===== config.mk =====
export PLATFORM = asap7
export DESIGN_NAME = seg_scan_sched_flat
export DESIGN_NICKNAME = d
export VERILOG_FILES = /design/src/rtl/seg_pkg.sv /design/src/rtl/seg_scan_sched_if.sv /design/src/rtl/seg_scan_sched_key_debounce.sv /design/src/rtl/seg_scan_sched.sv /design/src/flat_wrapper.sv
export SDC_FILE = /design/constraint.sdc
export NUM_CORES = 1
export LEC_CHECK = 0
export ABC_AREA = 1
export BUFFER_PORTS_ARGS = -buffer_cell BUFx2_ASAP7_75t_R
export CORE_UTILIZATION = 55
export CORNER = BC
export CTS_BUF_LIST = BUFx8_ASAP7_75t_R
export CTS_CLUSTER_DIAMETER = 5
export DETAILED_ROUTE_END_ITERATION = 6
export HOLD_SLACK_MARGIN = 6.0
export PLACE_DENSITY = 0.81
export RECOVER_POWER = 50
export SLEW_MARGIN = 20
export SYNTH_ARGS = -nofsm -noshare
export SYNTH_HDL_FRONTEND = slang
export SYNTH_SLANG_ARGS = --single-unit

===== constraint.sdc =====
# times in ps, capacitances in fF
create_clock -name clk -period 240 [get_ports clk]
set_input_delay 12 -clock clk [delete_from_list [all_inputs] [get_ports clk]]
set_output_delay 12 -clock clk [all_outputs]
set_load 1 [all_outputs]

===== src/rtl/seg_pkg.sv =====
// seg_pkg: definitions shared by the 7-segment scan scheduler.
//   FRAME_W  width of one shifted {digit-select, segment} frame
//   NDIG     digits on the display chain
//   SEG_HEX  hex-to-segment map, active-low, bit order a..g,dp (MSB = a)
//   state_t  scan FSM states
package seg_pkg;

  localparam int FRAME_W = 16;
  localparam int NDIG    = 8;
  localparam int DIG_W   = $clog2(NDIG);

  localparam logic [7:0] SEG_HEX [0:15] = '{
    8'h03, 8'h9F, 8'h25, 8'h0D, 8'h99, 8'h49, 8'h41, 8'h1F,
    8'h01, 8'h09, 8'h11, 8'hC1, 8'h63, 8'h85, 8'h61, 8'h71
  };

  typedef enum logic [1:0] {
    ST_LOAD  = 2'd0,
    ST_SHIFT = 2'd1,
    ST_LATCH = 2'd2,
    ST_GAP   = 2'd3
  } state_t;

  // Segment pattern for one hex nibble.
  function automatic logic [7:0] seg_hex(input logic [3:0] nib);
    seg_hex = SEG_HEX[nib];
  endfunction

endpackage


===== src/rtl/seg_scan_sched_if.sv =====
// seg_scan_sched_if: source side and display side of the scan scheduler.
//   src_data  NSRC packed 32-bit words, source i at [32i+31:32i]
//   src_valid per-source valid
//   key_n     raw active-low select key
//   blank     force all segments off
//   ds/shclk/stclk  serial data, shift clock and store clock to the 595 chain
//   sel       currently selected source
//   busy      high while a frame is being shifted or latched
// master = sources/key/display consumer, slave = scheduler.
interface seg_scan_sched_if #(
  parameter int NSRC = 4
);
  localparam int SEL_W = (NSRC > 1) ? $clog2(NSRC) : 1;

  logic [NSRC*32-1:0] src_data;
  logic [NSRC-1:0]    src_valid;
  logic               key_n;
  logic               blank;
  logic               ds;
  logic               shclk;
  logic               stclk;
  logic [SEL_W-1:0]   sel;
  logic               busy;

  modport master (
    output src_data, src_valid, key_n, blank,
    input  ds, shclk, stclk, sel, busy
  );

  modport slave (
    input  src_data, src_valid, key_n, blank,
    output ds, shclk, stclk, sel, busy
  );

endinterface


===== src/rtl/seg_scan_sched_key_debounce.sv =====
// key_debounce: 2-FF synchronizer and stability filter for the select key.
//   clk, rst_n  clock and asynchronous active-low reset
//   key_n       raw asynchronous active-low key
//   press       one-cycle pulse on each debounced 1->0 transition
// The debounced level only moves after DEB consecutive synchronized samples
// that all disagree with it; any agreeing sample restarts the count.
module key_debounce #(
  parameter int DEB = 65536
) (
  input  logic clk,
  input  logic rst_n,
  input  logic key_n,
  output logic press
);

  localparam int CNT_W = (DEB > 1) ? $clog2(DEB) : 1;
  localparam logic [CNT_W-1:0] CNT_LAST = CNT_W'(DEB - 1);

  logic             sync1_r;
  logic             sync2_r;
  logic             level_r;
  logic             press_r;
  logic [CNT_W-1:0] cnt_r;

  // Two-stage synchronizer; idles high like a released key.
  always_ff @(posedge clk or negedge rst_n) begin
    if (!rst_n) begin
      sync1_r <= 1'b1;
      sync2_r <= 1'b1;
    end else begin
      sync1_r <= key_n;
      sync2_r <= sync1_r;
    end
  end

  // Stability counter, debounced level and press pulse.
  // cnt_r never exceeds CNT_LAST: it is cleared on reaching it.
  always_ff @(posedge clk or negedge rst_n) begin
    if (!rst_n) begin
      level_r <= 1'b1;
      cnt_r   <= {CNT_W{1'b0}};
      press_r <= 1'b0;
    end else if (sync2_r == level_r) begin
      cnt_r   <= {CNT_W{1'b0}};
      press_r <= 1'b0;
    end else if (cnt_r == CNT_LAST) begin
      level_r <= sync2_r;
      cnt_r   <= {CNT_W{1'b0}};
      press_r <= ~sync2_r;
    end else begin
      cnt_r   <= cnt_r + CNT_W'(1);
      press_r <= 1'b0;
    end
  end

  assign press = press_r;

endmodule


===== src/rtl/seg_scan_sched.sv =====
// seg_scan_sched: shares one 8-digit 7-segment 595 chain among NSRC sources.
//   clk, rst_n  clock and asynchronous active-low reset
//   bus         seg_scan_sched_if slave: source words/valids, key, blank in;
//               ds, shclk, stclk, sel, busy out
// Each frame is LOAD (1) + SHIFT (16 bits x 2*DIV) + LATCH (DIV) + GAP cycles.
// The selected word is captured only at digit 0 so a round is coherent.
// All outputs are registers loaded from the next-state decode, so they line
// up exactly with the state they belong to.
import seg_pkg::*;

module seg_scan_sched #(
  parameter int NSRC = 4,
  parameter int DIV  = 4,
  parameter int GAP  = 256,
  parameter int DEB  = 65536
) (
  input  logic             clk,
  input  logic             rst_n,
  seg_scan_sched_if.slave  bus
);

  localparam int SEL_W = (NSRC > 1) ? $clog2(NSRC) : 1;
  localparam int PH_W  = (2 * DIV > 1) ? $clog2(2 * DIV) : 1;
  localparam int GAP_W = (GAP > 0) ? $clog2(GAP + 1) : 1;

  localparam logic [PH_W-1:0]  PH_SHIFT_LAST = PH_W'(2 * DIV - 1);
  localparam logic [PH_W-1:0]  PH_HIGH       = PH_W'(DIV);
  localparam logic [PH_W-1:0]  PH_LATCH_LAST = PH_W'(DIV - 1);
  localparam logic [GAP_W-1:0] GAP_LAST      = GAP_W'((GAP > 0) ? GAP - 1 : 0);

  state_t             state_r, state_n;
  logic [DIG_W-1:0]   digit_r, digit_n;
  logic [3:0]         bit_r, bit_n;
  logic [PH_W-1:0]    phase_r, phase_n;
  logic [GAP_W-1:0]   gap_r, gap_n;
  logic [31:0]        shadow_r, shadow_n;
  logic               vld_r, vld_n;
  logic [FRAME_W-1:0] frame_r, frame_n;
  logic               ds_r, ds_n;
  logic               shclk_r, shclk_n;
  logic               stclk_r, stclk_n;
  logic               busy_r, busy_n;
  logic [SEL_W-1:0]   sel_r;

  logic               press_s;
  logic [31:0]        word_s;
  logic               word_vld_s;
  logic [31:0]        load_word_s;
  logic               load_vld_s;
  logic [3:0]         nib_s;
  logic [7:0]         seg_s;
  logic [FRAME_W-1:0] frame_s;

  key_debounce #(
    .DEB (DEB)
  ) u_key (
    .clk   (clk),
    .rst_n (rst_n),
    .key_n (bus.key_n),
    .press (press_s)
  );

  // First valid source after cur (wrapping); cur itself if none other is valid.
  function automatic logic [SEL_W-1:0] next_valid_sel(input logic [SEL_W-1:0] cur,
                                                      input logic [NSRC-1:0]  vld);
    logic [SEL_W-1:0] pick;
    logic             found;
    int               idx;
    pick  = cur;
    found = 1'b0;
    for (int k = 1; k < NSRC; k++) begin
      idx = (int'(cur) + k) % NSRC;
      if (!found && vld[idx]) begin
        pick  = SEL_W'(idx);
        found = 1'b1;
      end
    end
    return pick;
  endfunction

  // Source selection: advance on each debounced press.
  always_ff @(posedge clk or negedge rst_n) begin
    if (!rst_n) begin
      sel_r <= {SEL_W{1'b0}};
    end else if (press_s) begin
      sel_r <= next_valid_sel(sel_r, bus.src_valid);
    end else begin
      sel_r <= sel_r;
    end
  end

  // Frame build: digit 0 uses the live source word, later digits the shadow.
  always_comb begin
    word_s      = bus.src_data[{sel_r, 5'b00000} +: 32];
    word_vld_s  = bus.src_valid[sel_r];
    load_word_s = (digit_r == {DIG_W{1'b0}}) ? word_s : shadow_r;
    load_vld_s  = (digit_r == {DIG_W{1'b0}}) ? word_vld_s : vld_r;
    // digit 0 shows the top nibble, digit 7 the bottom one
    nib_s       = load_word_s[{DIG_W'(NDIG - 1) - digit_r, 2'b00} +: 4];
    seg_s       = (bus.blank || !load_vld_s) ? 8'hFF : seg_hex(nib_s);
    frame_s     = {8'h80 >> digit_r, seg_s};
  end

  // Scan FSM next-state and next-output decode.
  always_comb begin
    state_n  = state_r;
    digit_n  = digit_r;
    bit_n    = bit_r;
    phase_n  = phase_r;
    gap_n    = gap_r;
    shadow_n = shadow_r;
    vld_n    = vld_r;
    frame_n  = frame_r;
    ds_n     = ds_r;
    shclk_n  = 1'b0;
    stclk_n  = 1'b0;
    busy_n   = 1'b0;
    case (state_r)
      ST_LOAD: begin
        shadow_n = load_word_s;
        vld_n    = load_vld_s;
        frame_n  = frame_s;
        bit_n    = 4'd15;
        phase_n  = {PH_W{1'b0}};
        ds_n     = frame_s[FRAME_W-1];
        busy_n   = 1'b1;
        state_n  = ST_SHIFT;
      end
      ST_SHIFT: begin
        busy_n = 1'b1;
        if (phase_r == PH_SHIFT_LAST) begin
          phase_n = {PH_W{1'b0}};
          if (bit_r == 4'd0) begin
            stclk_n = 1'b1;
            state_n = ST_LATCH;
          end else begin
            bit_n = bit_r - 4'd1;
            ds_n  = frame_r[bit_r - 4'd1];
          end
        end else begin
          phase_n = phase_r + PH_W'(1);
          // second half of each bit drives shclk high
          shclk_n = ((phase_r + PH_W'(1)) >= PH_HIGH);
        end
      end
      ST_LATCH: begin
        if (phase_r == PH_LATCH_LAST) begin
          phase_n = {PH_W{1'b0}};
          gap_n   = {GAP_W{1'b0}};
          if (GAP == 0) begin
            digit_n = digit_r + DIG_W'(1);
            state_n = ST_LOAD;
          end else begin
            state_n = ST_GAP;
          end
        end else begin
          phase_n = phase_r + PH_W'(1);
          stclk_n = 1'b1;
          busy_n  = 1'b1;
        end
      end
      ST_GAP: begin
        if (gap_r == GAP_LAST) begin
          gap_n   = {GAP_W{1'b0}};
          digit_n = digit_r + DIG_W'(1);
          state_n = ST_LOAD;
        end else begin
          gap_n = gap_r + GAP_W'(1);
        end
      end
      default: begin
        state_n = ST_LOAD;
      end
    endcase
  end

  // Scan FSM state, counters, shadow word and registered outputs.
  always_ff @(posedge clk or negedge rst_n) begin
    if (!rst_n) begin
      state_r  <= ST_LOAD;
      digit_r  <= {DIG_W{1'b0}};
      bit_r    <= 4'd0;
      phase_r  <= {PH_W{1'b0}};
      gap_r    <= {GAP_W{1'b0}};
      shadow_r <= 32'h0000_0000;
      vld_r    <= 1'b0;
      frame_r  <= {FRAME_W{1'b0}};
      ds_r     <= 1'b0;
      shclk_r  <= 1'b0;
      stclk_r  <= 1'b0;
      busy_r   <= 1'b0;
    end else begin
      state_r  <= state_n;
      digit_r  <= digit_n;
      bit_r    <= bit_n;
      phase_r  <= phase_n;
      gap_r    <= gap_n;
      shadow_r <= shadow_n;
      vld_r    <= vld_n;
      frame_r  <= frame_n;
      ds_r     <= ds_n;
      shclk_r  <= shclk_n;
      stclk_r  <= stclk_n;
      busy_r   <= busy_n;
    end
  end

  assign bus.ds    = ds_r;
  assign bus.shclk = shclk_r;
  assign bus.stclk = stclk_r;
  assign bus.sel   = sel_r;
  assign bus.busy  = busy_r;

endmodule


===== src/flat_wrapper.sv =====
// flat-port wrapper written by rule: the top's interface ports become plain ports
module seg_scan_sched_flat 
#(
  parameter int NSRC = 4,
  parameter int DIV  = 4,
  parameter int GAP  = 256,
  parameter int DEB  = 65536
)
  (clk, rst_n, bus_src_data, bus_src_valid, bus_key_n, bus_blank, bus_ds, bus_shclk, bus_stclk, bus_sel, bus_busy);
  seg_scan_sched_if #(.NSRC(NSRC)) bus_i ();
  input  logic clk;
  input  logic rst_n;
  input wire logic [$bits(bus_i.src_data)-1:0] bus_src_data;
  input wire logic [$bits(bus_i.src_valid)-1:0] bus_src_valid;
  input wire logic [$bits(bus_i.key_n)-1:0] bus_key_n;
  input wire logic [$bits(bus_i.blank)-1:0] bus_blank;
  output wire logic [$bits(bus_i.ds)-1:0] bus_ds;
  output wire logic [$bits(bus_i.shclk)-1:0] bus_shclk;
  output wire logic [$bits(bus_i.stclk)-1:0] bus_stclk;
  output wire logic [$bits(bus_i.sel)-1:0] bus_sel;
  output wire logic [$bits(bus_i.busy)-1:0] bus_busy;
  assign bus_i.src_data = bus_src_data;
  assign bus_i.src_valid = bus_src_valid;
  assign bus_i.key_n = bus_key_n;
  assign bus_i.blank = bus_blank;
  assign bus_ds = bus_i.ds;
  assign bus_shclk = bus_i.shclk;
  assign bus_stclk = bus_i.stclk;
  assign bus_sel = bus_i.sel;
  assign bus_busy = bus_i.busy;
  seg_scan_sched #(.NSRC(NSRC), .DIV(DIV), .GAP(GAP), .DEB(DEB)) u_core (.clk(clk), .rst_n(rst_n), .bus(bus_i));
endmodule

## Word level (Yosys, flattened, before mapping)

Memory sizes are Yosys's and may differ from the RTL's.
Index checks and enable logic that the tools add are counted.

| cells by class | value |
|---|---|
| bitwise operators | 6 |
| reductions and logical operators | 23 |
| $add $sub $neg | 9 |
| equal/unequal tests | 13 |
| divide/modulo/power cells | 0 |
| muxes and demuxes | 53 |
| multiply operators | 0 |
| shift operators | 3 |
| magnitude comparators | 7 |

Operators by type and width:

| kind | count |
|---|---|
| $shiftx 128x8->32 | 1 |
| $mux 16 | 2 |
| $mux 32 | 1 |
| $shiftx 32x6->4 | 1 |
| $mux 8 | 3 |
| $mux 1 | 22 |
| $mux 9 | 2 |
| $pmux 9 s2 | 1 |
| $add 16x1->16 const B | 1 |
| $eq 16x16->1 const B | 1 |
| $mux 2 | 7 |
| $lt 3x4->1 const B | 3 |
| $add 9x1->9 const B | 1 |
| $eq 9x8->1 const B | 1 |
| $pmux 3 s3 | 1 |
| $bmux 1 s2 | 4 |
| $mux 4 | 2 |
| $ne 2x1->1 const B | 4 |
| $pmux 2 s4 | 1 |
| $pmux 4 s2 | 1 |
| $reduce_and 2->1 | 4 |
| $reduce_or 2->1 | 4 |
| $shr 8x3->8 const A | 1 |
| $add 3x1->3 const B | 2 |
| other kinds (30) | 43 |

| word-level totals | value |
|---|---|
| bits in writable memories | 0 |
| memories | 1 |
| word-level logic and storage cells | 133 |
| latch bits | 0 |
| output and inout port bits | 6 |
| register bits after elaboration | 96 |
| memory bits (read-only) | 128 |
| input port bits | 136 |

Memories:

| memory | words | bits a word | rd ports | clocked after memory_dff | write ports | line | text |
|---|---|---|---|---|---|---|---|
| (no name shown) | 16 | 8 | 1 | 0 | 0 | seg_pkg.sv:26 | `seg_hex = SEG_HEX[nib];` |

## Depth between registers and ports, before layout

Gate-level depths: netlist (run 1).

| logic depth | value |
|---|---|
| depth in word-level cells | 16 |
| mapped depth | 14 |
| gate-level depth less buffers | 12 |

## Cells and area by module

A second synthesis (run 1) with hierarchy kept.

| unflattened totals | value |
|---|---|
| cells, all modules | 775 |
| area total of the unflattened synthesis | 98.677 µm² |

Modules (own cells, without submodules):

| module | area each (µm²) | cells each | seq. area each (µm²) | times used |
|---|---|---|---|---|
| seg_scan_sched | 83.077 | 668 | 28.052 | 1 |
| key_debounce | 15.601 | 107 | 7.582 | 1 |

## Least setup slack after synthesis (run 1)

Ideal clock, no wire load.

| timing path | value |
|---|---|
| kind | register to register |
| from | register u_core.sel_r[1], in the netlist u_core.bus.sel[1] |
| to | register u_core.sel_r[0], in the netlist u_core.bus.sel[0] |
| cell stages (with the launch flop) | 11 |
| required time | 225.3 ps |
| slack | 11.9 ps |
| library setup time | 14.7 ps |
| clock period less this slack | 228.1 ps |
| buffers on the path | 1 |
| arrival time | 213.4 ps |
| cell sequence | DFFASRHQNx1 > BUFx4f > AND2x2 > NOR2x1 > INVx1 > NOR2x1 > AO21x1 > AND2x2 > AOI21x1 > OA21x2 > XOR2x2 |

| between the ends | value |
|---|---|
| cells in the longest elaborated chain, start to end | 14 |
| elaborated cells on any way between the ends | 24 |
| those cells by class | 3 x add/sub; 15 x mux; 6 x reduce/logical |

Ends and longest elaborated chain:

| item | line | text |
|---|---|---|
| start: declaration | seg_scan_sched.sv:43 | `logic [SEL_W-1:0] sel_r;` |
| start signal: assignment | seg_scan_sched.sv:84 | `sel_r <= {SEL_W{1'b0}};` |
| start signal: assignment | seg_scan_sched.sv:86 | `sel_r <= next_valid_sel(sel_r, bus.src_valid);` |
| start signal: assignment | seg_scan_sched.sv:88 | `sel_r <= sel_r;` |
| $add 2x1->2 | seg_scan_sched.sv:72 | `idx = (int'(cur) + k) % NSRC;` |
| $bmux 1 s2 | seg_scan_sched.sv:73 | `if (!found && vld[idx]) begin` |
| $mux 1 (not written as such) (2 in a row) | seg_scan_sched.sv:73 |  |
| $mux 1 | seg_scan_sched.sv:73 |  |
| $mux 1 | seg_scan_sched.sv:85 | `end else if (press_s) begin` |
| $logic_not 1->1 | seg_scan_sched.sv:73 |  |
| $logic_and 1x1->1 | seg_scan_sched.sv:73 |  |
| $mux 1 | seg_scan_sched.sv:73 |  |
| $mux 1 | seg_scan_sched.sv:85 |  |
| $logic_not 1->1 | seg_scan_sched.sv:73 |  |
| $logic_and 1x1->1 | seg_scan_sched.sv:73 |  |
| $reduce_bool 3->1 (no source line) | n/a |  |
| $reduce_and 2->1 (no source line) | n/a |  |

Parallel ways exist; a longest one is shown, timed or not. The select of a mux whose other input is x is not followed.
A chain may end at the register's enable or synchronous reset.

## Worst setup path after layout (run 1)

| timing path | value |
|---|---|
| from | register u_core.digit_r[1] |
| to | register u_core.frame_r[5] |

| between the ends | value |
|---|---|
| cells in the longest elaborated chain, start to end | 8 |
| elaborated cells on any way between the ends | 12 |
| those cells by class | 1 x add/sub; 1 x shift; 5 x mux; 1 x bitwise; 3 x reduce/logical; 1 x memory |

Ends and longest elaborated chain:

| item | line | text |
|---|---|---|
| start: declaration | seg_scan_sched.sv:32 | `logic [DIG_W-1:0] digit_r, digit_n;` |
| start signal: assignment | seg_scan_sched.sv:181 | `digit_r <= {DIG_W{1'b0}};` |
| start signal: assignment | seg_scan_sched.sv:194 | `digit_r <= digit_n;` |
| parallel branches: the longest is 7 deep, another holds $mem_v2 16x8 | n/a |  |
| $mux 8 (*) | seg_scan_sched.sv:100 | `seg_s = (bus.blank \|\| !load_vld_s) ? 8'hFF : seg_hex(nib_s);` |
| end signal: assignment | seg_scan_sched.sv:187 | `frame_r <= {FRAME_W{1'b0}};` |
| end signal: assignment | seg_scan_sched.sv:200 | `frame_r <= frame_n;` |
| end: declaration | seg_scan_sched.sv:38 | `logic [FRAME_W-1:0] frame_r, frame_n;` |

Mark *: on every way between the ends. The select of a mux whose other input is x is not followed.

==> summary.txt, run 1 <==
Logic synthesis
  – Synth Cell Area: 91.37 um2
  – Yosys cell types: 39
  – Sequential fraction of the synthesis area: 39.83%
  – Synth Area per Inst: 0.1360 um2
  – Yosys warnings: 1
  – Cells after synthesis: 672
  – FF+latch count, synth: 96
  – Post-synth top flop: DFFASRHQNx1
  – Fraction of registers with async set/reset: 100.0%

Floorplan
  – Ports: 142
  – Initial Utilization: 56.03%
  – Die Height: 14.89 um
  – Die ar.: 221.7 um2
  – Row count: 47
  – Core Box Area: 163.1 um2
  – Die X-Extent: 14.89 um

Routing
  – Max Used Layer: M5
  – M2 wire length: 645 um
  – Initial DRC Count: 216
  – Antenna-violating nets left: 0
  – Number of vias per cell: 6.694
  – WL per Instance: 1.759 um
  – M4 WL: 202 um
  – Drt drc: 0
  – DRT Pass-1 Iters: 4
  – M3 wire len: 984 um
  – DRT Wirelength: 1.928 mm
  – Via Count: 7337

Timing
  – PnR worst setup slack: 6.966 ps
  – Fmax: 4291 MHz
  – Final Critical Period: 233.0 ps
  – Relative slew slack: 40.71%
  – Slew Limit Fails: 0
  – Slew @ Worst Pin: 189.7 ps
  – Setup TNS: 0 ps
  – Clock skew: 3.291 ps
  – Finish-stage setup viols: 0
  – Fin. Hold Viols: 0
  – Unrepaired setup endpoints after global routing: yes
  – Final Cycle Share: 97.10%

Clock tree
  – Clock Sinks: 96
  – CTS tree: built
  – Reg clk slew, reported paths: 14 ps
  – H-tree levels: 3
  – Num CTS Buffers: 9
  – Clk buf depth: 2
  – Worst skew pair latency: 43 ps
  – Clock root buffer master: BUFx8

Critical path
  – R2R depth: 11
  – Setup crit start kind: flop
  – Crit path DAT: 261 ps
  – Worst Path Max Fanout: 11
  – Kind of critical path: flop to flop
  – FF-to-FF End: u_core.frame_r[5]
  – Worst Setup End Kind: flop
  – Critical Path RT: 268 ps
  – R2r startpoint: u_core.digit_r[1]
  – Flop2flop setup slack: 7 ps

GRT
  – First-pass GRT wire length: 3.223 mm
  – Total grt overflow: 0
  – Largest net degree at the start of global routing: 59
  – Vias in the first global route: 7169
  – Overall Global Routing Usage: 10.76%

Power
  – Leak: 0.06147 uW
  – PD cells: 9030 nW/um2
  – Max VDD drop: 3693 uV

Min path
  – Hold Crit Class: primary input to flop
  – Worst Hold Path EP: u_core.shadow_r[30]
  – Hold Crit Depth: 5
  – Hold Crit Start: bus_src_data[126]

Layout
  – FILL cells: 795
  – Area occupied by multi-input gates: 47.76 um2
  – Register Area: 36.39 um2
  – Final nets: 1133
  – Fraction of layout cells with a size suffix above 1: 34.73%
  – Ant. Diodes: 0
  – Area Overhead vs Synth: 27.92%

Run
  – Max cap viols: 0

Placement
  – Port bufs: 141
  – Placer Congestion: 0.5785
  – Setup WS pre-CTS: -6.456 ps
  – DP HPWL: 1.475 mm

Run status
  – Outcome: finished, final reports clean
worst max path at each step:
stage	start	to	depth (start not counted)
after CTS	u_core.u_key.cnt_r[0]	u_core.u_key.level_r	10
after global placement	u_core.bus.sel[1]	u_core.frame_r[2]	11
after detailed placement	u_core.bus.sel[1]	u_core.frame_r[2]	11
after floorplan	u_core.bus.sel[1]	u_core.bus.sel[0]	10
final	u_core.digit_r[1]	u_core.frame_r[5]	11
after global routing	u_core.digit_r[0]	u_core.frame_r[5]	11
final cells by class:
class	count	area share [%]
clock buffers	10	1.497
clock inverters	6	0.4490
inverters	94	3.879
multi-input cells	450	40.86
flip-flops and latches	96	31.13
well taps	94	2.345
tie cells	96	3.592
repair buffers	250	16.24
sequential cells by signal (all words and copies together), names as in the netlist, 2 cells and up:
name and cells:
u_core.state_r 2, u_core.shadow_r 32, u_core.phase_r 3, u_core.bit_r 4, u_core.bus.sel 2, u_core.u_key.cnt_r 16
u_core.digit_r 3, u_core.frame_r 16, u_core.gap_r 9
Yosys cell counts (7+ instances only):
library cell	number	area share [%]
AND3x1	19	1.8
AO221x1	30	4.8
AND2x2	25	2.4
OA21x2	26	2.9
AOI22x1	12	1.9
AO21x1	58	5.6
NOR2x1	77	7.4
NAND2x1	67	6.4
DFFASRHQNx1	96	40
NAND3x1	7	1.2
BUFx2	22	1.8
AOI21x1	38	4.9
INVx1	86	4.1
OAI21x1	17	2.2
AO22x1	28	4.0
AO32x1	13	1.7
cell families (layout without fill, tap and decap cells):
group | count (synthesis) | in the layout | share of synthesized area (%)
AO/OA/AOI/OAI | 227 | 227 | 28.69
AND/OR/NAND/NOR | 215 | 215 | 22.04
other | 1 | 96 | 0.04787
XOR/XNOR | 8 | 8 | 1.404
buffers and inverters | 125 | 360 | 7.994
flip-flops | 96 | 96 | 39.83
metal layers:
| metal | vias to the layer above | track usage [%] |
|---|---|---|
| M1 | 2845 | - |
| M2 | 3938 | 22.61 |
| M3 | 460 | 22.33 |
| M4 | 94 | 3.543 |
| M5 | 0 | 4.073 |
| M6 | 0 | 0 |
| M7 | - | 0 |
through the flow:
stage | instances | hold slack (ps) | instance area, um2 | total power [uW] | util, %
5_1_grt | 1096 | 7.840 | 116.9 | 1087 | 71.67
2_1_floorplan | 767 | -13.79 | 95.53 | 537.7 | -
6_report | 1096 | 7.926 | 116.9 | 1056 | 71.67
3_3_place_gp | 998 | 15.18 | 108.3 | 605.9 | 66.43
4_1_cts | 1087 | 6.133 | 116.0 | 1056 | 71.13
3_5_place_dp | 998 | 14.79 | 108.3 | 608.6 | 66.43
worst max-delay path, cell delays in order (launching register included):
cell and delay [ps]:
DFFASRHQNx1 43, BUFx6f 21, NAND2x2 12, NOR2x2 13, BUFx4f 21, AOI21x1 11, OAI21x1 23, INVx3 17
NAND2x1 13, AOI21x1 11, AO21x1 20, AOI21x1 9
placed cells by master, fill, tap and decap left out, drive strengths merged:
master	n
AOI22	12
OA21	26
AO32	13
AO21	58
NOR2	81
OAI22	1
DFFASRHQN	96
AND3	19
AO221	30
NAND3	7
NOR3	3
OR3	2
OR2	2
AO22	28
AND2	25
INV	100
OR5	1
OA211	1
AOI221	1
XOR2	5
AOI21	38
OA22	2
NAND2	72
TIEHI	96
XNOR2	3
OAI21	17
OR4	3
BUF	260
where the power goes:
group	switching (uW)	total (uW)	leakage, uW	internal, uW
clock network	223	427	0.00191	205
logic	90.3	192	0.0489	102
registers	11.7	436	0.0106	424
total	325	1060	0.0615	731
repair_timing:
item / in CTS / in global routing
endpoints found under the setup margin: 5 / 10
hold endpoints to repair: 46 / 0
resized for setup: 1 / 3
setup buffers: 4 / 9
pin swaps: 1 / 5
hold buffers: 69 / 0
No activity file was read; power rests on OpenSTA's default activity.
==> run 2, diff against run 1 <==
--- a/config.mk
+++ b/config.mk
@@ -9,7 +9,6 @@
 export BUFFER_PORTS_ARGS = -buffer_cell BUFx2_ASAP7_75t_R
 export CORE_UTILIZATION = 55
 export CORNER = BC
-export CTS_BUF_LIST = BUFx8_ASAP7_75t_R
 export CTS_CLUSTER_DIAMETER = 5
 export DETAILED_ROUTE_END_ITERATION = 6
 export HOLD_SLACK_MARGIN = 6.0
==> run 2 against run 1 <==
Worst hold slack better by 1.7 ps; non-clock buffer count up 62; sequential cell count did not move; register-to-register slack lost 2 ps; critical path depth up 1; combinational power increased by 12%; die area is the same; total power decreased by 5.7%; largest power group unchanged.
==> summary.txt, run 2 (synthesis results as in run 1) <==
Min path
  – Hold Crit Class: primary input to flop

Clock tree
  – Clk buf depth: 2 (unchanged)
  – Reg clk slew, reported paths: 22 ps (+8 ps)
  – H-tree levels: 3 (unchanged)
  – Worst skew pair latency: 50 ps (+7 ps)
  – Clock Sinks: 96 (unchanged)
  – Num CTS Buffers: 9 (unchanged)
  – Clock root buffer master: BUFx4
  – CTS tree: built

Critical path
  – Critical-path top delay cell: DFFASRHQNx1
  – Worst Path Max Fanout: 10 (-1)
  – Setup crit start kind: flop
  – Crit path DAT: 271 ps (+10 ps)
  – Critical path's largest stage delay: 45 ps (+2 ps)
  – Largest delay share family, worst path: compound AO/OA/AOI/OAI gates
  – Worst Setup End Kind: flop
  – Kind of critical path: flop to flop
  – Worst-path cell chain: BUFx6f > INVx8 > NAND2x2 > OA21x2 > NAND3x1 > OAI21x1 > BUFx3 > NOR2x2 > AOI21x1 > NAND2x1 > NAND2x1 > AOI21x1
  – Critical Path RT: 276 ps (+8 ps)
  – Worst path bufs/invs: 3 (unchanged)

GRT
  – Total grt overflow: 0 (unchanged)
  – Overall Global Routing Usage: 11.29% (+0.53 points)
  – First-pass GRT wire length: 3.358 mm (+4.2%)
  – GR Layer Usage M4: 3.949% (+0.41 points)
  – Layer with the highest usage: M3
  – Vias in the first global route: 7499 (+4.6%)
  – M3 Usage GRT: 23.62% (+1.3 points)
  – M2 Use GR: 22.91% (+0.30 points)
  – Largest net degree at the start of global routing: 59 (unchanged)

Routing
  – Initial DRC Count: 250 (+16%)
  – Number of vias per cell: 6.579 (-1.7%)
  – DRT Wirelength: 2.040 mm (+5.8%)
  – Via Count: 7619 (+3.8%)
  – DRT Pass-1 Iters: 4 (unchanged)
  – WL per Instance: 1.762 um (+0.14%)
  – Antenna-violating nets left: 0 (unchanged)
  – Drt drc: 0 (unchanged)

Floorplan
  – Die ar.: 221.7 um2 (unchanged)
  – Die X-Extent: 14.89 um (unchanged)
  – Core Box Area: 163.1 um2 (unchanged)
  – Initial Utilization: 56.03% (unchanged)
  – Row count: 47 (unchanged)
  – Ports: 142 (unchanged)
  – Die Height: 14.89 um (unchanged)

Placement
  – Placer Congestion: 0.5785 (unchanged)
  – Port bufs: 141 (unchanged)
  – DP HPWL: 1.475 mm (unchanged)
  – Setup WS pre-CTS: -6.456 ps (unchanged)
  – Placed Cells: 998 (unchanged)

Run status
  – Outcome: finished, final reports clean

Layout
  – Post-Layout Cell Count: 1158 (+5.7%)
  – Commonest cells after routing, fill and taps aside: 277 x BUFx2, 96 x DFFASRHQNx1, 96 x TIEHIx1
  – Max reg flops: 32 (unchanged)
  – Fraction of layout cells with a size suffix above 1: 38.53% (+3.8 points)
  – Most flop-heavy register: u_core.shadow_r
  – Most common cell after layout, fill and taps aside: BUFx2
  – Leading registers by flop count: u_core.shadow_r (32), u_core.frame_r (16), u_core.u_key.cnt_r (16)
  – Final nets: 1195 (+5.5%)
  – Ant. Diodes: 0 (unchanged)
  – Area Overhead vs Synth: 32.06%

Timing
  – Unrepaired setup endpoints after global routing: yes
  – Fin. Hold Viols: 0 (unchanged)
  – Final Critical Period: 235.0 ps (+1.922 ps)
  – Finish-stage setup viols: 0 (unchanged)
  – Final Cycle Share: 97.90% (+0.80 points)
  – Slew Limit Fails: 0 (unchanged)
  – Relative slew slack: 40.56% (-0.14 points)
  – PnR worst setup slack: 5.045 ps (-1.922 ps)
  – Fmax: 4256 MHz (-0.82%)
  – Slew @ Worst Pin: 190.2 ps (+0.4629 ps)
  – Clock skew: 3.880 ps (+0.5895 ps)

Power
  – Max VDD drop: 3343 uV (-9.5%)
  – PD cells: 8245 nW/um2 (-8.7%)
  – Leak: 0.06358 uW (+3.4%)

Run
  – Max cap viols: 0 (unchanged)
## run 2: cell types whose count changed in the layout (fill, tap and decap cells not counted)
cell    previous run  this run
INVx6              2         1
NOR3x2             1         0
BUFx4              0         9
BUFx3             34        32
BUFx2            212       277
BUFx4f             1         0
BUFx6f             3         4
INVx2              1         2
BUFx8             10         1
NOR3x1             2         3
INVx8              1         2
INVx3              4         3
INVx1             86        85
## run 2: what timing repair did
item | 4_1_cts | 5_1_grt
setup buffers | 3 | 8
cloned | 0 | 0
endpoints found under the hold margin | 129 | 1
resized for setup | 0 | 4
setup endpoints to repair | 5 | 10
hold buffers | 132 | 1
pin swaps | 2 | 6
## run 2: final cells by class
cell class,count,area (um2)
Clock buffer,11,1.166
Clock inverter,5,0.4811
Fill cell,767,42.43
Inverter,94,4.549
Multi-Input combinational cell,450,47.63
Sequential cell,96,36.39
Tap cell,94,2.741
Tie cell,96,4.199
Timing Repair Buffer,312,23.50
## run 2: worst register-to-register path, stage by stage (launching register included)
cell and delay, ps:
DFFASRHQNx1 45, BUFx6f 21, INVx8 11, NAND2x2 14
OA21x2 21, NAND3x1 16, OAI21x1 22, BUFx3 24
NOR2x2 11, AOI21x1 9, NAND2x1 11, NAND2x1 9
AOI21x1 9
## run 2: where the power goes
group	total, uW	internal [uW]	switching (uW)
clock network	347	130	217
registers	433	422	11.7
logic	215	118	96.5
## run 2: path summary, 6_finish.rpt
| check | from | endpoint | slack (ps) | depth (start not counted) |
|---|---|---|---|---|
| max in group asynchronous | rst_n | u_core.shadow_r[10] | 151 | 5 |
| worst min-delay path | bus_src_data[29] | u_core.shadow_r[29] | 10 | 6 |
| worst max register to register | u_core.digit_r[1] | u_core.frame_r[4] | 5 | 12 |
| worst max-delay path | u_core.digit_r[1] | u_core.frame_r[4] | 5 | 12 |
| min in group asynchronous | rst_n | u_core.u_key.cnt_r[11] | 11 | 5 |
| worst min register to register | u_core.u_key.sync1_r | u_core.u_key.sync2_r | 32 | 1 |
## run 2: metrics by stage
step	utilization [%]	hold slack, ps	power [uW]	area [um2]	setup TNS, ps
after global placement	66.43	15.18	605.9	108.3	0
after floorplan	-	-13.79	537.7	95.53	0
final	73.99	9.646	994.9	120.7	0
after CTS	73.50	6.221	992.6	119.9	0
after global routing	73.99	8.249	1025	120.7	-4.945
after detailed placement	66.43	14.79	608.6	108.3	-17.28
## run 2: per-layer routing
metal / wire length [um] / vias to the layer above / share of wire (%)
M1: - / 2970 / -
M2: 663 / 4062 / 33
M3: 1048 / 481 / 51
M4: 218 / 106 / 11
M5: 110 / 0 / 5.4
M6: 0 / 0 / 0
M7: 0 / - / 0
==> run 3, diff against run 2 <==
--- a/config.mk
+++ b/config.mk
@@ -6,13 +6,13 @@
 export NUM_CORES = 1
 export LEC_CHECK = 0
 export ABC_AREA = 1
-export BUFFER_PORTS_ARGS = -buffer_cell BUFx2_ASAP7_75t_R
 export CORE_UTILIZATION = 55
 export CORNER = BC
 export CTS_CLUSTER_DIAMETER = 5
 export DETAILED_ROUTE_END_ITERATION = 6
+export DONT_BUFFER_PORTS = 1
 export HOLD_SLACK_MARGIN = 6.0
-export PLACE_DENSITY = 0.81
+export PLACE_DENSITY = 0.73
 export RECOVER_POWER = 50
 export SLEW_MARGIN = 20
 export SYNTH_ARGS = -nofsm -noshare
==> run 3 against run 2 <==
The run now ends with slew limit unresolved; largest cell class unchanged; wire length decreased by 6.5%; worst setup slack got worse by 3.0 ps; total power decreased by 4.2%.
==> summary.txt, run 3 (synthesis results as in run 1) <==
Timing
  – Clock skew: 5.255 ps (+1.374 ps)
  – Relative slew slack: -13.19% (-54 points)
  – Finish-stage setup viols: 0 (unchanged)
  – Fmax: 4202 MHz (-1.3%)
  – Slew @ Worst Pin: 362.2 ps (+172.0 ps)
  – Unrepaired setup endpoints after global routing: yes
  – Final Cycle Share: 99.16% (+1.3 points)
  – Final Critical Period: 238.0 ps (+3.028 ps)
  – Slew Limit Fails: 85 (+85)
  – Setup TNS: 0 ps (unchanged)
  – Fin. Hold Viols: 0 (unchanged)
  – PnR worst setup slack: 2.016 ps (-3.028 ps)

Critical path
  – Worst Setup End Kind: flop
  – Crit path DAT: 274 ps (+3 ps)
  – Setup crit start kind: flop
  – Worst-path cell chain: BUFx6f > NAND2x2 > BUFx6f > OA21x2 > NAND2x1 > NOR2x1 > INVx1 > OAI21x1 > NAND2x1 > NOR2x1 > NOR2x1 > NAND2x1 > AOI21x1
  – Critical-path top delay cell: DFFASRHQNx1
  – Kind of critical path: flop to flop
  – Critical Path RT: 276 ps (about the same)
  – R2R depth: 13 (+1)
  – Flop2flop setup slack: 2 ps (-3 ps)
  – Critical path's largest stage delay: 45 ps (about the same)
  – FF-to-FF End: u_core.frame_r[4]
  – Worst Path Max Fanout: 8 (-2)
  – R2r startpoint: u_core.digit_r[1]

Routing
  – DRT Wirelength: 1.907 mm (-6.5%)
  – Number of vias per cell: 6.828 (+3.8%)
  – Max Used Layer: M5
  – Initial DRC Count: 277 (+11%)
  – M2 wire length: 638 um (-3.8%)
  – Drt drc: 0 (unchanged)
  – M4 WL: 211 um (-3.2%)
  – M3 wire len: 977 um (-6.8%)
  – Via Count: 7047 (-7.5%)
  – WL per Instance: 1.848 um (+4.9%)
  – Antenna-violating nets left: 0 (unchanged)
  – DRT Pass-1 Iters: 4 (unchanged)

Layout
  – Max reg flops: 32 (unchanged)
  – Most flop-heavy register: u_core.shadow_r
  – FILL cells: 807 (+5.2%)
  – Fraction of layout cells with a size suffix above 1: 30.17% (-8.4 points)
  – Final nets: 1069 (-11%)
  – Ant. Diodes: 0 (unchanged)
  – Most common cell after layout, fill and taps aside: BUFx2
  – Area Overhead vs Synth: 22.26%
  – Final core occ: 68.50% (-5.5 points)
  – Leading registers by flop count: u_core.shadow_r (32), u_core.frame_r (16), u_core.u_key.cnt_r (16)
  – Commonest cells after routing, fill and taps aside: 145 x BUFx2, 96 x DFFASRHQNx1, 96 x TIEHIx1

Floorplan
  – Die X-Extent: 14.89 um (unchanged)
  – Core Box Area: 163.1 um2 (unchanged)
  – Initial Utilization: 56.03% (unchanged)
  – Row count: 47 (unchanged)
  – Ports: 142 (unchanged)
  – Die Height: 14.89 um (unchanged)
  – Die ar.: 221.7 um2 (unchanged)

Clock tree
  – Clk buf depth: 2 (unchanged)
  – Clock root buffer master: BUFx4
  – H-tree levels: 3 (unchanged)
  – Reg clk slew, reported paths: 20 ps (about the same)
  – CTS tree: built
  – Num CTS Buffers: 9 (unchanged)
  – Clock Sinks: 96 (unchanged)
  – Worst skew pair latency: 51 ps (about the same)

Power
  – Net Switching: 303.0 uW (-6.8%)
  – Leak: 0.05844 uW (-8.1%)
  – Sequential power share: 45.6% (+2.0 points)
  – Total power: 953.1 uW (-4.2%)
  – Combinational power share: 17.7% (-3.9 points)
  – Clock power share: 36.7% (+1.8 points)
  – PD cells: 8532 nW/um2 (+3.5%)
  – Internal power: 650.0 uW (-2.9%)
  – Switch share: 31.80% (-0.89 points)
  – Max VDD drop: 4180 uV (+25%)

Placement
  – Placer Congestion: 0.5845 (+1.0%)
  – DP HPWL: 1.346 mm (-8.7%)
  – Port bufs: 0 (-100%)
  – Setup WS pre-CTS: -8.261 ps (-1.805 ps)

Min path
  – Hold Crit Class: primary input to flop
  – Worst Hold Path EP: u_core.shadow_r[28]
  – Hold Crit Depth: 6 (unchanged)
  – Hold Crit Start: bus_src_data[92]

GRT
  – Overall Global Routing Usage: 10.59% (-0.71 points)
  – Largest net degree at the start of global routing: 96 (+63%)
  – First-pass GRT wire length: 3.150 mm (-6.2%)
  – Vias in the first global route: 6805 (-9.3%)
  – Total grt overflow: 0 (unchanged)

Run
  – Max cap viols: 0 (unchanged)

Run status
  – Outcome: finished, violations left
  – Failing checks: slew limit
==> run 3: cell count changes in the layout (fill, tap and decap cells not counted) <==
cell,change
INVx1,+1
INVx5,-2
BUFx2,-132
BUFx4,+1
INVx2,-1
BUFx3,+3
INVx4,-1
BUFx6f,+2
BUFx8,+1
INVx3,+2
==> run 3: how the worst max path moves through the flow <==
| stage | startpoint | to | slack [ps] | depth (start not counted) |
|---|---|---|---|---|
| 3_5_place_dp | u_core.bus.sel[1] | u_core.frame_r[2] | -8 | 11 |
| 5_1_grt | u_core.digit_r[0] | u_core.frame_r[4] | -7 | 13 |
| 6_report | u_core.digit_r[1] | u_core.frame_r[4] | 2 | 13 |
| 4_1_cts | u_core.bus.sel[0] | u_core.bus.sel[0] | 2 | 10 |
| 3_3_place_gp | u_core.bus.sel[1] | u_core.frame_r[2] | -5 | 11 |
| 2_1_floorplan | u_core.bus.sel[1] | u_core.bus.sel[0] | 12 | 10 |
==> run 3: area by class of cell <==
cell class                      instances  area (um2)  share of cell area, %
Clock inverter                          4      0.3353                 0.3002
Tap cell                               94       2.741                  2.454
Clock buffer                           12       1.341                  1.201
Multi-Input combinational cell        450       47.63                  42.64
Inverter                               94       4.534                  4.059
Timing Repair Buffer                  186       14.54                  13.01
Tie cell                               96       4.199                  3.759
Sequential cell                        96       36.39                  32.58
==> run 3: power groups by stage <==
stage          clock [uW]  sequential [uW]  combinational [uW]
6_report              350              435                 168
5_1_grt               372              435                 177
4_1_cts               354              433                 164
3_5_place_dp            0              446                99.9
3_3_place_gp            0              446                98.8
2_1_floorplan           0              444                93.4
==> run 3: metrics by stage <==
step / area (um2) / hold slack [ps] / std cells
detailed placement: 97.95 / 2.103 / 855
floorplan: 95.53 / -13.79 / 767
CTS: 110.6 / 6.292 / 1018
global placement: 97.95 / 2.100 / 855
global route: 111.7 / 6.781 / 1032
finish: 111.7 / 9.809 / 1032
==> run 3: metal layers <==
metal  vias up  GRT usage (%)
M7           -              0
M6           0              0
M5           0          3.687
M4          79          3.808
M3         466          21.71
M2        3784          22.57
M1        2718              -
==> run 3: worst max-delay path: cells and delay by family, from the launching register on <==
| family | cells | cell delay [ps] |
|---|---|---|
| flops | 1 | 45 |
| simple gates | 7 | 79 |
| compound gates | 3 | 50 |
| buf+inv | 3 | 47 |
==> run 3: what timing repair did <==
| item | in CTS | in global routing |
|---|---|---|
| pin swaps | 0 | 6 |
| setup endpoints to repair | 6 | 11 |
| endpoints found under the hold margin | 138 | 0 |
| setup buffers | 2 | 14 |
| hold buffers | 145 | 0 |
